File: config.mk
export PLATFORM = asap7
export DESIGN_NAME = seq_hist
export DESIGN_NICKNAME = d
export VERILOG_FILES = /design/src/rtl/seq_pkg.sv /design/src/rtl/seq_hist.sv
export SDC_FILE = /design/constraint.sdc
export NUM_CORES = 1
export LEC_CHECK = 0
export BUFFER_PORTS_ARGS = -buffer_cell BUFx2_ASAP7_75t_R
export CORE_ASPECT_RATIO = 0.75
export CORE_UTILIZATION = 45
export CORNER = WC
export CTS_BUF_LIST = BUFx8_ASAP7_75t_R
export DETAILED_ROUTE_END_ITERATION = 10
export GPL_ROUTABILITY_DRIVEN = 0
export GPL_TIMING_DRIVEN = 0
export PLACE_DENSITY_LB_ADDON = 0.08
export SETUP_SLACK_MARGIN = 15.0
export SKIP_CTS_REPAIR_TIMING = 1
export SLEW_MARGIN = 20
export SYNTH_ARGS = -nofsm -noshare
export SYNTH_HDL_FRONTEND = slang
export SYNTH_SLANG_ARGS = --single-unit
File: constraint.sdc
# times in ps, capacitances in fF
create_clock -name clk -period 790 [get_ports clk]
set_input_delay 118.5 -clock clk [delete_from_list [all_inputs] [get_ports clk]]
set_output_delay 118.5 -clock clk [all_outputs]
set_load 1 [all_outputs]
File: src/rtl/seq_pkg.sv
// seq_pkg: shared types, default seeds and the recurrence step for the
// a(n) = a(n-2) + a(n-3) sequence family (generator and checker).
package seq_pkg;

  // Checker FSM states.
  typedef enum logic [1:0] {
    PRIME  = 2'd0,
    TRACK  = 2'd1,
    ERROR  = 2'd2,
    RESYNC = 2'd3
  } seq_chk_state_e;

  // Default seeds a(0), a(1), a(2).
  localparam int unsigned SEQ_SEED0 = 32'd0;
  localparam int unsigned SEQ_SEED1 = 32'd1;
  localparam int unsigned SEQ_SEED2 = 32'd1;

  // Widest data word the recurrence helper supports.
  localparam int SEQ_W_MAX = 64;

  // One recurrence step. Callers truncate the result to their own width,
  // which gives exactly the modulo-2^W sum of a W-bit register.
  function automatic logic [SEQ_W_MAX-1:0] seq_next(
    input logic [SEQ_W_MAX-1:0] h2,
    input logic [SEQ_W_MAX-1:0] h3
  );
    return h2 + h3;
  endfunction

endpackage

File: src/rtl/seq_hist.sv
// seq_hist: 3-deep history of the recurrence with clear and shift-in,
// producing the next term combinationally. Shared with the generator.
module seq_hist
  import seq_pkg::*;
#(
  parameter int W = 32
) (
  input  logic         clk,
  input  logic         reset_n,
  input  logic         clear,
  input  logic         shift,
  input  logic [W-1:0] din,
  output logic [W-1:0] exp
);

  // h1_r = a(n-1), h2_r = a(n-2), h3_r = a(n-3) for the next beat n.
  logic [W-1:0] h1_r;
  logic [W-1:0] h2_r;
  logic [W-1:0] h3_r;

  // History shift register: clear wins over shift, otherwise hold.
  always_ff @(posedge clk or negedge reset_n) begin
    if (!reset_n) begin
      h1_r <= {W{1'b0}};
      h2_r <= {W{1'b0}};
      h3_r <= {W{1'b0}};
    end else if (clear) begin
      h1_r <= {W{1'b0}};
      h2_r <= {W{1'b0}};
      h3_r <= {W{1'b0}};
    end else if (shift) begin
      h1_r <= din;
      h2_r <= h1_r;
      h3_r <= h2_r;
    end
  end

  assign exp = W'(seq_next(SEQ_W_MAX'(h2_r), SEQ_W_MAX'(h3_r)));

endmodule

==> results of run 1 <==
[layer usage]
metal  wire length, um  vias to the layer above  GRT usage  part of all wire
M3                 827                      392      0.139              0.41
M7                   0                        -          0                 0
M1                   -                     2681          -                 -
M5                  37                        0     0.0199             0.018
M6                   0                        0          0                 0
M2                 964                     3919      0.242              0.48
M4                 185                       35     0.0186             0.092
[cell families (layout without fill, tap and decap cells)]
kind of cell	count (synthesis)	count (layout)	share of synthesized area
adders and majority gates	25	25	0.0331
and+or+nand+nor	208	208	0.183
other	1	96	0.000432
xor gates and xnor gates	70	70	0.112
DFF	96	96	0.360
AOI/OAI and AO/OA	166	166	0.200
buffers and inverters	171	268	0.113
[stage by stage]
stage	hold slack [ps]	area, sq um	utilization
floorplan	90.3	105	-
global placement	156	113	0.515
detailed placement	131	114	0.518
CTS	43.0	116	0.527
global route	41.2	117	0.532
finish	44.9	117	0.532
[worst max-delay path: stages, from the launching register on]
cell	delay (ps)
DFFASRHQNx1	114
NOR2x1	36
FAx1	47
MAJx2	54
OR4x1	67
AND2x2	41
OA221x2	55
OA31x2	47
OA222x2	53
XNOR2x1	31
BUFx3	28
[registers in the layout, summed over array words and instances (netlist names)]
name / count
h3_r: 32
h1_r: 32
h2_r: 32
[path summary, 6_finish.rpt]
kind	from	end	slack (ps)
max	h3_r[0]	exp[28]	18
min	reset_n	h1_r[25]	45
max reg2reg	h2_r[15]	h3_r[15]	516
min reg2reg	h1_r[1]	h2_r[1]	156
max in group asynchronous	reset_n	h3_r[10]	654
min in group clk	din[9]	h1_r[9]	112
[power breakdown]
group	switching [mW]	total, mW	internal, mW
Combinational	0.0369	0.0844	0.0465
Clock	0.0367	0.0689	0.0322
Sequential	0.00968	0.0951	0.0852
[layout make-up]
| cell class | instances | area (sq um) | share of cell area |
|---|---|---|---|
| Clock inverter | 7 | 0.394 | 0.00338 |
| Timing Repair Buffer | 81 | 6.52 | 0.0559 |
| Tap cell | 94 | 2.74 | 0.0235 |
| Multi-Input combinational cell | 469 | 53.4 | 0.458 |
| Inverter | 40 | 1.75 | 0.0150 |
| Buffer | 131 | 9.64 | 0.0827 |
| Tie cell | 96 | 4.20 | 0.0360 |
| Sequential cell | 96 | 36.4 | 0.312 |
| Clock buffer | 9 | 1.57 | 0.0135 |
[synth_stat cells, drive strengths merged]
library cell and n:
NAND3 1, OR5 2, OA221 2, DFFASRHQN 96, AOI211 2, BUF 131
MAJ 24, OA21 25, OA31 4, FA 1, AOI21 1, TIEHI 1
AND2 23, AO31 1, NAND2 116, XNOR2 39, OA22 7, OA211 106
XOR2 31, AND3 4, OR4 8, OR2 35, AO21 9, OA222 3
INV 40, NOR2 2, OR3 15, AO211 2, OAI21 3, AND4 2
AO221 1
==> metrics.md, run 1 <==
| Metric | Value |
|---|---|
| Tot GR Track Use | 0.0847 |
| MaxCap Viol Count | 0 |
| WP data arrival | 654 ps |
| Main area contributors after synthesis | DFFASRHQNx1, OA211x2, NAND2x1 |
| Setup ws final | 18.0 ps |
| Maximum fanout along the worst path | 4 |
| Cell leakage power | 1200 nW |
| Tcrit/Tclk final | 0.977 |
| DR WL/cell | 1.97 um |
| Startpoint Class | flop |
| Clk sink count | 96 |
| Worst r2r path cells | 3 |
| Hold Path Class | in -> async |
| Max-slew violation count | 0 |
| Synth area leader | DFFASRHQNx1 |
| Initial Util | 0.462 |
| Worst-Skew Late Latency | 78 ps |
| Total Routed Length | 2010 um |
| GRT overflow | 0 |
| Vias in the first global route | 6173 |
| RSZ-0062 raised after global routing | yes |
| Clk buf depth | 2 |
| Post-route minimum period | approximately 770 ps |
| Post-Syn Area | 101 sq um |
| Die area | 290 sq um |
| Share of cells above drive strength 1 | 0.560 |
| Clock-pin slew on the worst setup and hold paths | 26 ps |
| CTS root buffer | BUFx8 |
| CP Capture Type | output port |
| Chip width | 19.3 um |
| Placed cells | roughly 990 |
| DR vias | 7027 |
| Register area share after synthesis | 0.360 |
| Num CTS Buffers | 9 |
| Core box area | about 220 sq um |
| FF+latch count, synth | 96 |
| TritonCTS clock tree | done |
| First-pass GRT wire length | 3140 um |
| Worst-Margin Slew | about 110 ps |
| Final setup TNS | 0 ps |
| Setup slack at placement | 83.9 ps |
| Most common cell after layout, fill and taps aside | BUFx2 |
| Total design power | 0.248 mW |
| P&R area growth vs syn | 15.2% |
| Syn. warnings | 1 |
| Kind of critical path | reg -> out |
| Starting DRT DRC Count | 194 |
| Final hold vios | 0 |
| Peak Freq | 1300 MHz |
| Slew headroom | 0.659 |
| Largest net degree at the start of global routing | 41 |
| Yosys cell types | 34 |
| Syn Area/Cell | about 0.14 sq um |
| Final setup viols | 0 |
| Port Buffers | 66 |
| Vias/cell | between 6 and 7 |
| I/O pin count | 68 |
| CP Data Required Time | between 600 and 700 ps |
| Clock Skew | around 4.4 ps |
| Die height | 15.0 um |
| DPL Wire Length | about 1600 um |
| Yosys top cell area share | 0.360 |
| Layout Cells excl Fill | 1023 |
| ANT cells | 0 |
| H-tree lvl count | 3 |
| Num rows | 47 |
| First-pass DRT Iterations | 4 |
| Most frequent cells in the layout | BUFx2, NAND2x1, OA211x2 |
| Peak supply drop | 0.000806 V |
| FILL cells | 1202 |
| Syn Inst Count | 737 |
| Nets | 961 |
| PD cells | 2130 nW/um^2 |
| Post-route ant nets | 0 |
| DRC errors left | 0 |
| Status | complete, no violations |
No activity file was read; power rests on OpenSTA's default activity.
==> run 2, diff against run 1 <==
- clock period: 790 -> 771 ps (I/O delays scaled with it)
==> metrics.md, run 2 (synthesis gave the netlist of run 1 again) <==
| Metric | Value |
|---|---|
| Status | complete, no violations (unchanged) |
| Vias in the first global route | 6173 (unchanged) |
| Final setup viols | 0 (unchanged) |
| Tcrit/Tclk final | 0.999 |
| Most frequent cells in the layout | BUFx2, NAND2x1, OA211x2 (unchanged) |
| Initial Util | 0.462 (unchanged) |
| Total Routed Length | 2020 um (was 2010 um) |
| Layout Cells excl Fill | 1028 (was 1023) |
| DPL Wire Length | 1630 um (unchanged) |
| TritonCTS clock tree | done (unchanged) |
| Core box area | 219 sq um (unchanged) |
| Hold Path Class | in -> async (unchanged) |
| Placed cells | 994 (unchanged) |
| DR vias | 7046 (was 7027) |
| First-pass GRT wire length | 3140 um (unchanged) |
| PD cells | 2180 nW/um^2 (was 2130 nW/um^2) |
| Maximum fanout along the worst path | 4 (unchanged) |
| Nets | 966 (was 961) |
| MaxCap Viol Count | 0 (unchanged) |
| DR WL/cell | 1.96 um (was 1.97 um) |
| RSZ-0062 raised after global routing | yes (unchanged) |
| Clock Skew | 4.39 ps (was 4.38 ps) |
| Starting DRT DRC Count | 217 (was 194) |
| P&R area growth vs syn | 15.6% (was 15.2%) |
| Final setup TNS | 0 ps (unchanged) |
| DRC errors left | 0 (unchanged) |
| First-pass DRT Iterations | 4 (unchanged) |
| Max-slew violation count | 0 (unchanged) |
| CP Data Required Time | 655 ps (was 672 ps) |
| Clock-pin slew on the worst setup and hold paths | 26 ps (about the same) |
| Total design power | 0.255 mW (was 0.248 mW) |
| Slew headroom | 0.664 (was 0.659) |
| WP data arrival | 654 ps (about the same) |
| Startpoint Class | flop (unchanged) |
| Most common cell after layout, fill and taps aside | BUFx2 (unchanged) |
| Post-route ant nets | 0 (unchanged) |
| Util after Layout | 0.534 (was 0.532) |
| Largest net degree at the start of global routing | 41 (unchanged) |
| Chip width | 19.3 um (unchanged) |
| GRT overflow | 0 (unchanged) |
| Die area | 290 sq um (unchanged) |
| Num rows | 47 (unchanged) |
| Peak supply drop | 0.000818 V (was 0.000806 V) |
| Clk buf depth | 2 (unchanged) |
| CTS root buffer | BUFx8 (unchanged) |
| Clk sink count | 96 (unchanged) |
| Post-route minimum period | a little under 800 ps |
| Port Buffers | 66 (unchanged) |
| Worst-Margin Slew | 108 ps (was 109 ps) |
| FILL cells | 1204 (was 1202) |
| Die height | 15.0 um (unchanged) |
| Vias/cell | 6.85 (was 6.87) |
| Final hold vios | 0 (unchanged) |
| Num CTS Buffers | 9 (unchanged) |
| Cell leakage power | 1210 nW (was 1200 nW) |
| Tot GR Track Use | 0.0847 (unchanged) |
| Top Registers | h1_r: 32 flops, h2_r: 32 flops, h3_r: 32 flops (unchanged) |
| Share of cells above drive strength 1 | 0.562 (was 0.560) |
| CP Capture Type | output port (unchanged) |
| Kind of critical path | reg -> out (unchanged) |
| I/O pin count | 68 (unchanged) |
| ANT cells | 0 (unchanged) |
| Worst-Skew Late Latency | 78 ps (about the same) |
| H-tree lvl count | 3 (unchanged) |
| Peak Freq | between 1000 and 1500 MHz |
[run 2: cell count changes in the layout (fill, tap and decap cells not counted)]
cell and change:
BUFx2 +2, BUFx3 +3
[run 2: power by group]
group | total, mW | leakage, nW | internal (mW) | switching [mW]
sequential | 0.0974 | 200 | 0.0873 | 0.00983
combinational | 0.0870 | 972 | 0.0480 | 0.0380
clock | 0.0705 | 34.3 | 0.0330 | 0.0374
total | 0.255 | 1210 | 0.168 | 0.0852
[run 2: area by class of cell]
class / instances / area, sq um / area share
clock inverters: 7 / 0.394 / 0.00336
flip-flops and latches: 96 / 36.4 / 0.311
well taps: 94 / 2.74 / 0.0234
multi-input cells: 469 / 53.4 / 0.456
clock buffers: 9 / 1.57 / 0.0135
inverters: 40 / 1.75 / 0.0150
plain buffers: 131 / 9.64 / 0.0824
tie cells: 96 / 4.20 / 0.0359
repair buffers: 86 / 6.93 / 0.0592
[run 2: per-layer routing]
layer,routed length (um),part of all wire,track usage
M7,0,0,0
M6,0,0,0
M5,36,0.018,0.0199
M4,187,0.093,0.0186
M3,829,0.41,0.139
M2,963,0.48,0.242
[run 2: final timing paths]
| check | startpoint | to | slack [ps] | cells past startpoint |
|---|---|---|---|---|
| worst max-delay path | h3_r[0] | exp[28] | 1 | 10 |
| worst min register to register | h1_r[1] | h2_r[1] | 157 | 3 |
| worst max register to register | h3_r[6] | h3_r[6] | 490 | 5 |
| min in group clk | din[9] | h1_r[9] | 110 | 3 |
| worst min-delay path | reset_n | h1_r[25] | 42 | 1 |
| max in group asynchronous | reset_n | h3_r[10] | 638 | 2 |
[run 2: worst max-delay path, cell delays in order, from the launching register on]
cell,delay [ps]
DFFASRHQNx1,114
NOR2x1,36
FAx1,47
MAJx2,54
OR4x1,67
AND2x2,41
OA221x2,55
OA31x2,47
OA222x2,53
XNOR2x1,31
BUFx3,28
[run 2: stage by stage]
step                      instance area (sq um)  worst slack (ps)  hold WS [ps]
final                                       117              1.01          42.0
after global routing                        117             -22.9          38.4
after CTS                                   116             -21.9          40.2
after detailed placement                    114              67.8           128
after global placement                      113              70.9           156
after floorplan                             105               143          87.4
==> run 3, diff against run 2 <==
- PLACE_DENSITY: not set -> 0.7
- PLACE_DENSITY_LB_ADDON: 0.08 -> not set
- clock period: 771 -> 945 ps (I/O delays scaled with it)
==> metrics.md, run 3 (synthesis gave the netlist of run 1 again) <==
| Metric | Value |
|---|---|
| Core box area | 219 sq um (unchanged) |
| ANT cells | 0 (unchanged) |
| First-pass GRT wire length | 2980 um (was 3140 um) |
| Top Registers | h1_r: 32 flops, h2_r: 32 flops, h3_r: 32 flops (unchanged) |
| Largest net degree at the start of global routing | 42 (was 41) |
| Setup ws final | 136 ps (was 1.01 ps) |
| Die area | 290 sq um (unchanged) |
| Final hold vios | 0 (unchanged) |
| Slew headroom | 0.665 (was 0.664) |
| Final setup TNS | 0 ps (unchanged) |
| Multi-input gate area | 53.4 sq um (unchanged) |
| Worst-Margin Slew | 107 ps (was 108 ps) |
| Share of cells above drive strength 1 | 0.557 (was 0.562) |
| TritonCTS clock tree | done (unchanged) |
| CP Data Required Time | 803 ps (was 655 ps) |
| Cell leakage power | 1180 nW (was 1210 nW) |
| Peak supply drop | 0.000718 V (was 0.000818 V) |
| Util after Layout | 0.528 (was 0.534) |
| Sequential cell area | 36.4 sq um (unchanged) |
| Vias/cell | 6.69 (was 6.85) |
| Port Buffers | 66 (unchanged) |
| WP data arrival | 667 ps (was 654 ps) |
| Maximum fanout along the worst path | 4 (unchanged) |
| Num rows | 47 (unchanged) |
| Vias in the first global route | 5874 (was 6173) |
| Num CTS Buffers | 9 (unchanged) |
| Post-route minimum period | 809 ps |
| Clock-pin slew on the worst setup and hold paths | 25 ps (was 26 ps) |
| CP Buf/Inv Count | 1 (unchanged) |
| Initial Util | 0.462 (unchanged) |
| Tot GR Track Use | 0.0813 (was 0.0847) |
| Clk buf depth | 2 (unchanged) |
| DRC errors left | 0 (unchanged) |
| Most frequent cells in the layout | BUFx2, NAND2x1, OA211x2 (unchanged) |
| MaxCap Viol Count | 0 (unchanged) |
| H-tree lvl count | 3 (unchanged) |
| Final setup viols | 0 (unchanged) |
| Kind of critical path | reg -> out (unchanged) |
| Max stage delay on crit path | 118 ps (was 114 ps) |
| Max-slew violation count | 0 (unchanged) |
| CP Capture Type | output port (unchanged) |
| Setup slack at placement | 220 ps (was 67.8 ps) |
| Worst-Skew Late Latency | 78 ps (about the same) |
| Most common cell after layout, fill and taps aside | BUFx2 (unchanged) |
| Die height | 15.0 um (unchanged) |
| Critical-path top delay cell | DFFASRHQNx1 (unchanged) |
| Placed inst area | 114 sq um (unchanged) |
| P&R area growth vs syn | 14.4% (was 15.6%) |
| Nets | 948 (was 966) |
| Post-route ant nets | 0 (unchanged) |
| DR vias | 6751 (was 7046) |
| Tcrit/Tclk final | 0.856 |
| Clock Skew | 4.57 ps (was 4.39 ps) |
| Post-route cell area | 116 sq um (was 117 sq um) |
| Chip width | 19.3 um (unchanged) |
| Peak Freq | 1240 MHz |
| Starting DRT DRC Count | 255 (was 217) |
| CP delay by family, top | compound AO/OA/AOI/OAI gates (unchanged) |
| Total Routed Length | 1890 um (was 2020 um) |
| Clk sink count | 96 (unchanged) |
| DR WL/cell | 1.87 um (was 1.96 um) |
| Crit-path cells | NOR2x1 -> FAx1 -> MAJx2 -> OR4x1 -> AND2x2 -> OA221x2 -> OA31x2 -> OA222x2 -> XNOR2x1 -> BUFx2 (was NOR2x1 -> FAx1 -> MAJx2 -> OR4x1 -> AND2x2 -> OA221x2 -> OA31x2 -> OA222x2 -> XNOR2x1 -> BUFx3) |
| FILL cells | 1221 (was 1204) |
| PD cells | 1810 nW/um^2 (was 2180 nW/um^2) |
| First-pass DRT Iterations | 4 (unchanged) |
| Status | complete, no violations (unchanged) |
| I/O pin count | 68 (unchanged) |
| RSZ-0062 raised after global routing | no (was yes) |
| Startpoint Class | flop (unchanged) |
| CTS root buffer | BUFx8 (unchanged) |
| Hold Path Class | in -> async (unchanged) |
| DPL Wire Length | 1540 um (was 1630 um) |
| GRT overflow | 0 (unchanged) |
[run 3: cell type report]
| class | instances | share of cell area |
|---|---|---|
| Buffer | 131 | 0.0833 |
| Inverter | 40 | 0.0151 |
| Timing Repair Buffer | 68 | 0.0475 |
| Sequential cell | 96 | 0.314 |
| Clock inverter | 5 | 0.00340 |
| Multi-Input combinational cell | 469 | 0.461 |
| Tie cell | 96 | 0.0363 |
| Clock buffer | 10 | 0.0151 |
| Tap cell | 94 | 0.0237 |
[run 3: layer usage]
layer | routed length [um] | vias to the layer above | track usage
M3 | 778 | 374 | 0.132
M6 | 0 | 0 | 0
M2 | 877 | 3686 | 0.233
M4 | 192 | 35 | 0.0189
M7 | 0 | - | 0
M5 | 41 | 0 | 0.0203
M1 | - | 2656 | -
[run 3: per-stage QoR]
stage          hold slack, ps  cells  power (mW)
6_report                 67.3   1009       0.210
5_1_grt                  62.9   1009       0.219
3_3_place_gp              159    992       0.149
3_5_place_dp              156    994       0.151
4_1_cts                  65.2   1009       0.211
2_1_floorplan             114    832       0.134
[run 3: report_power, final]
group,internal (mW),total [mW],switching (mW)
clock network,0.0299,0.0610,0.0310
registers,0.0713,0.0796,0.00811
logic,0.0381,0.0692,0.0302
total,0.139,0.210,0.0693
[run 3: path summary, 6_finish.rpt]
path	start	to	slack [ps]	depth (start not counted)
hold / removal	reset_n	h1_r[27]	67	1
max in group asynchronous	reset_n	h3_r[5]	780	2
min in group clk	din[28]	h1_r[28]	135	3
hold reg to reg	h1_r[29]	h2_r[29]	155	3
setup / recovery	h3_r[0]	exp[28]	136	10
setup reg to reg	h2_r[16]	h3_r[16]	680	3
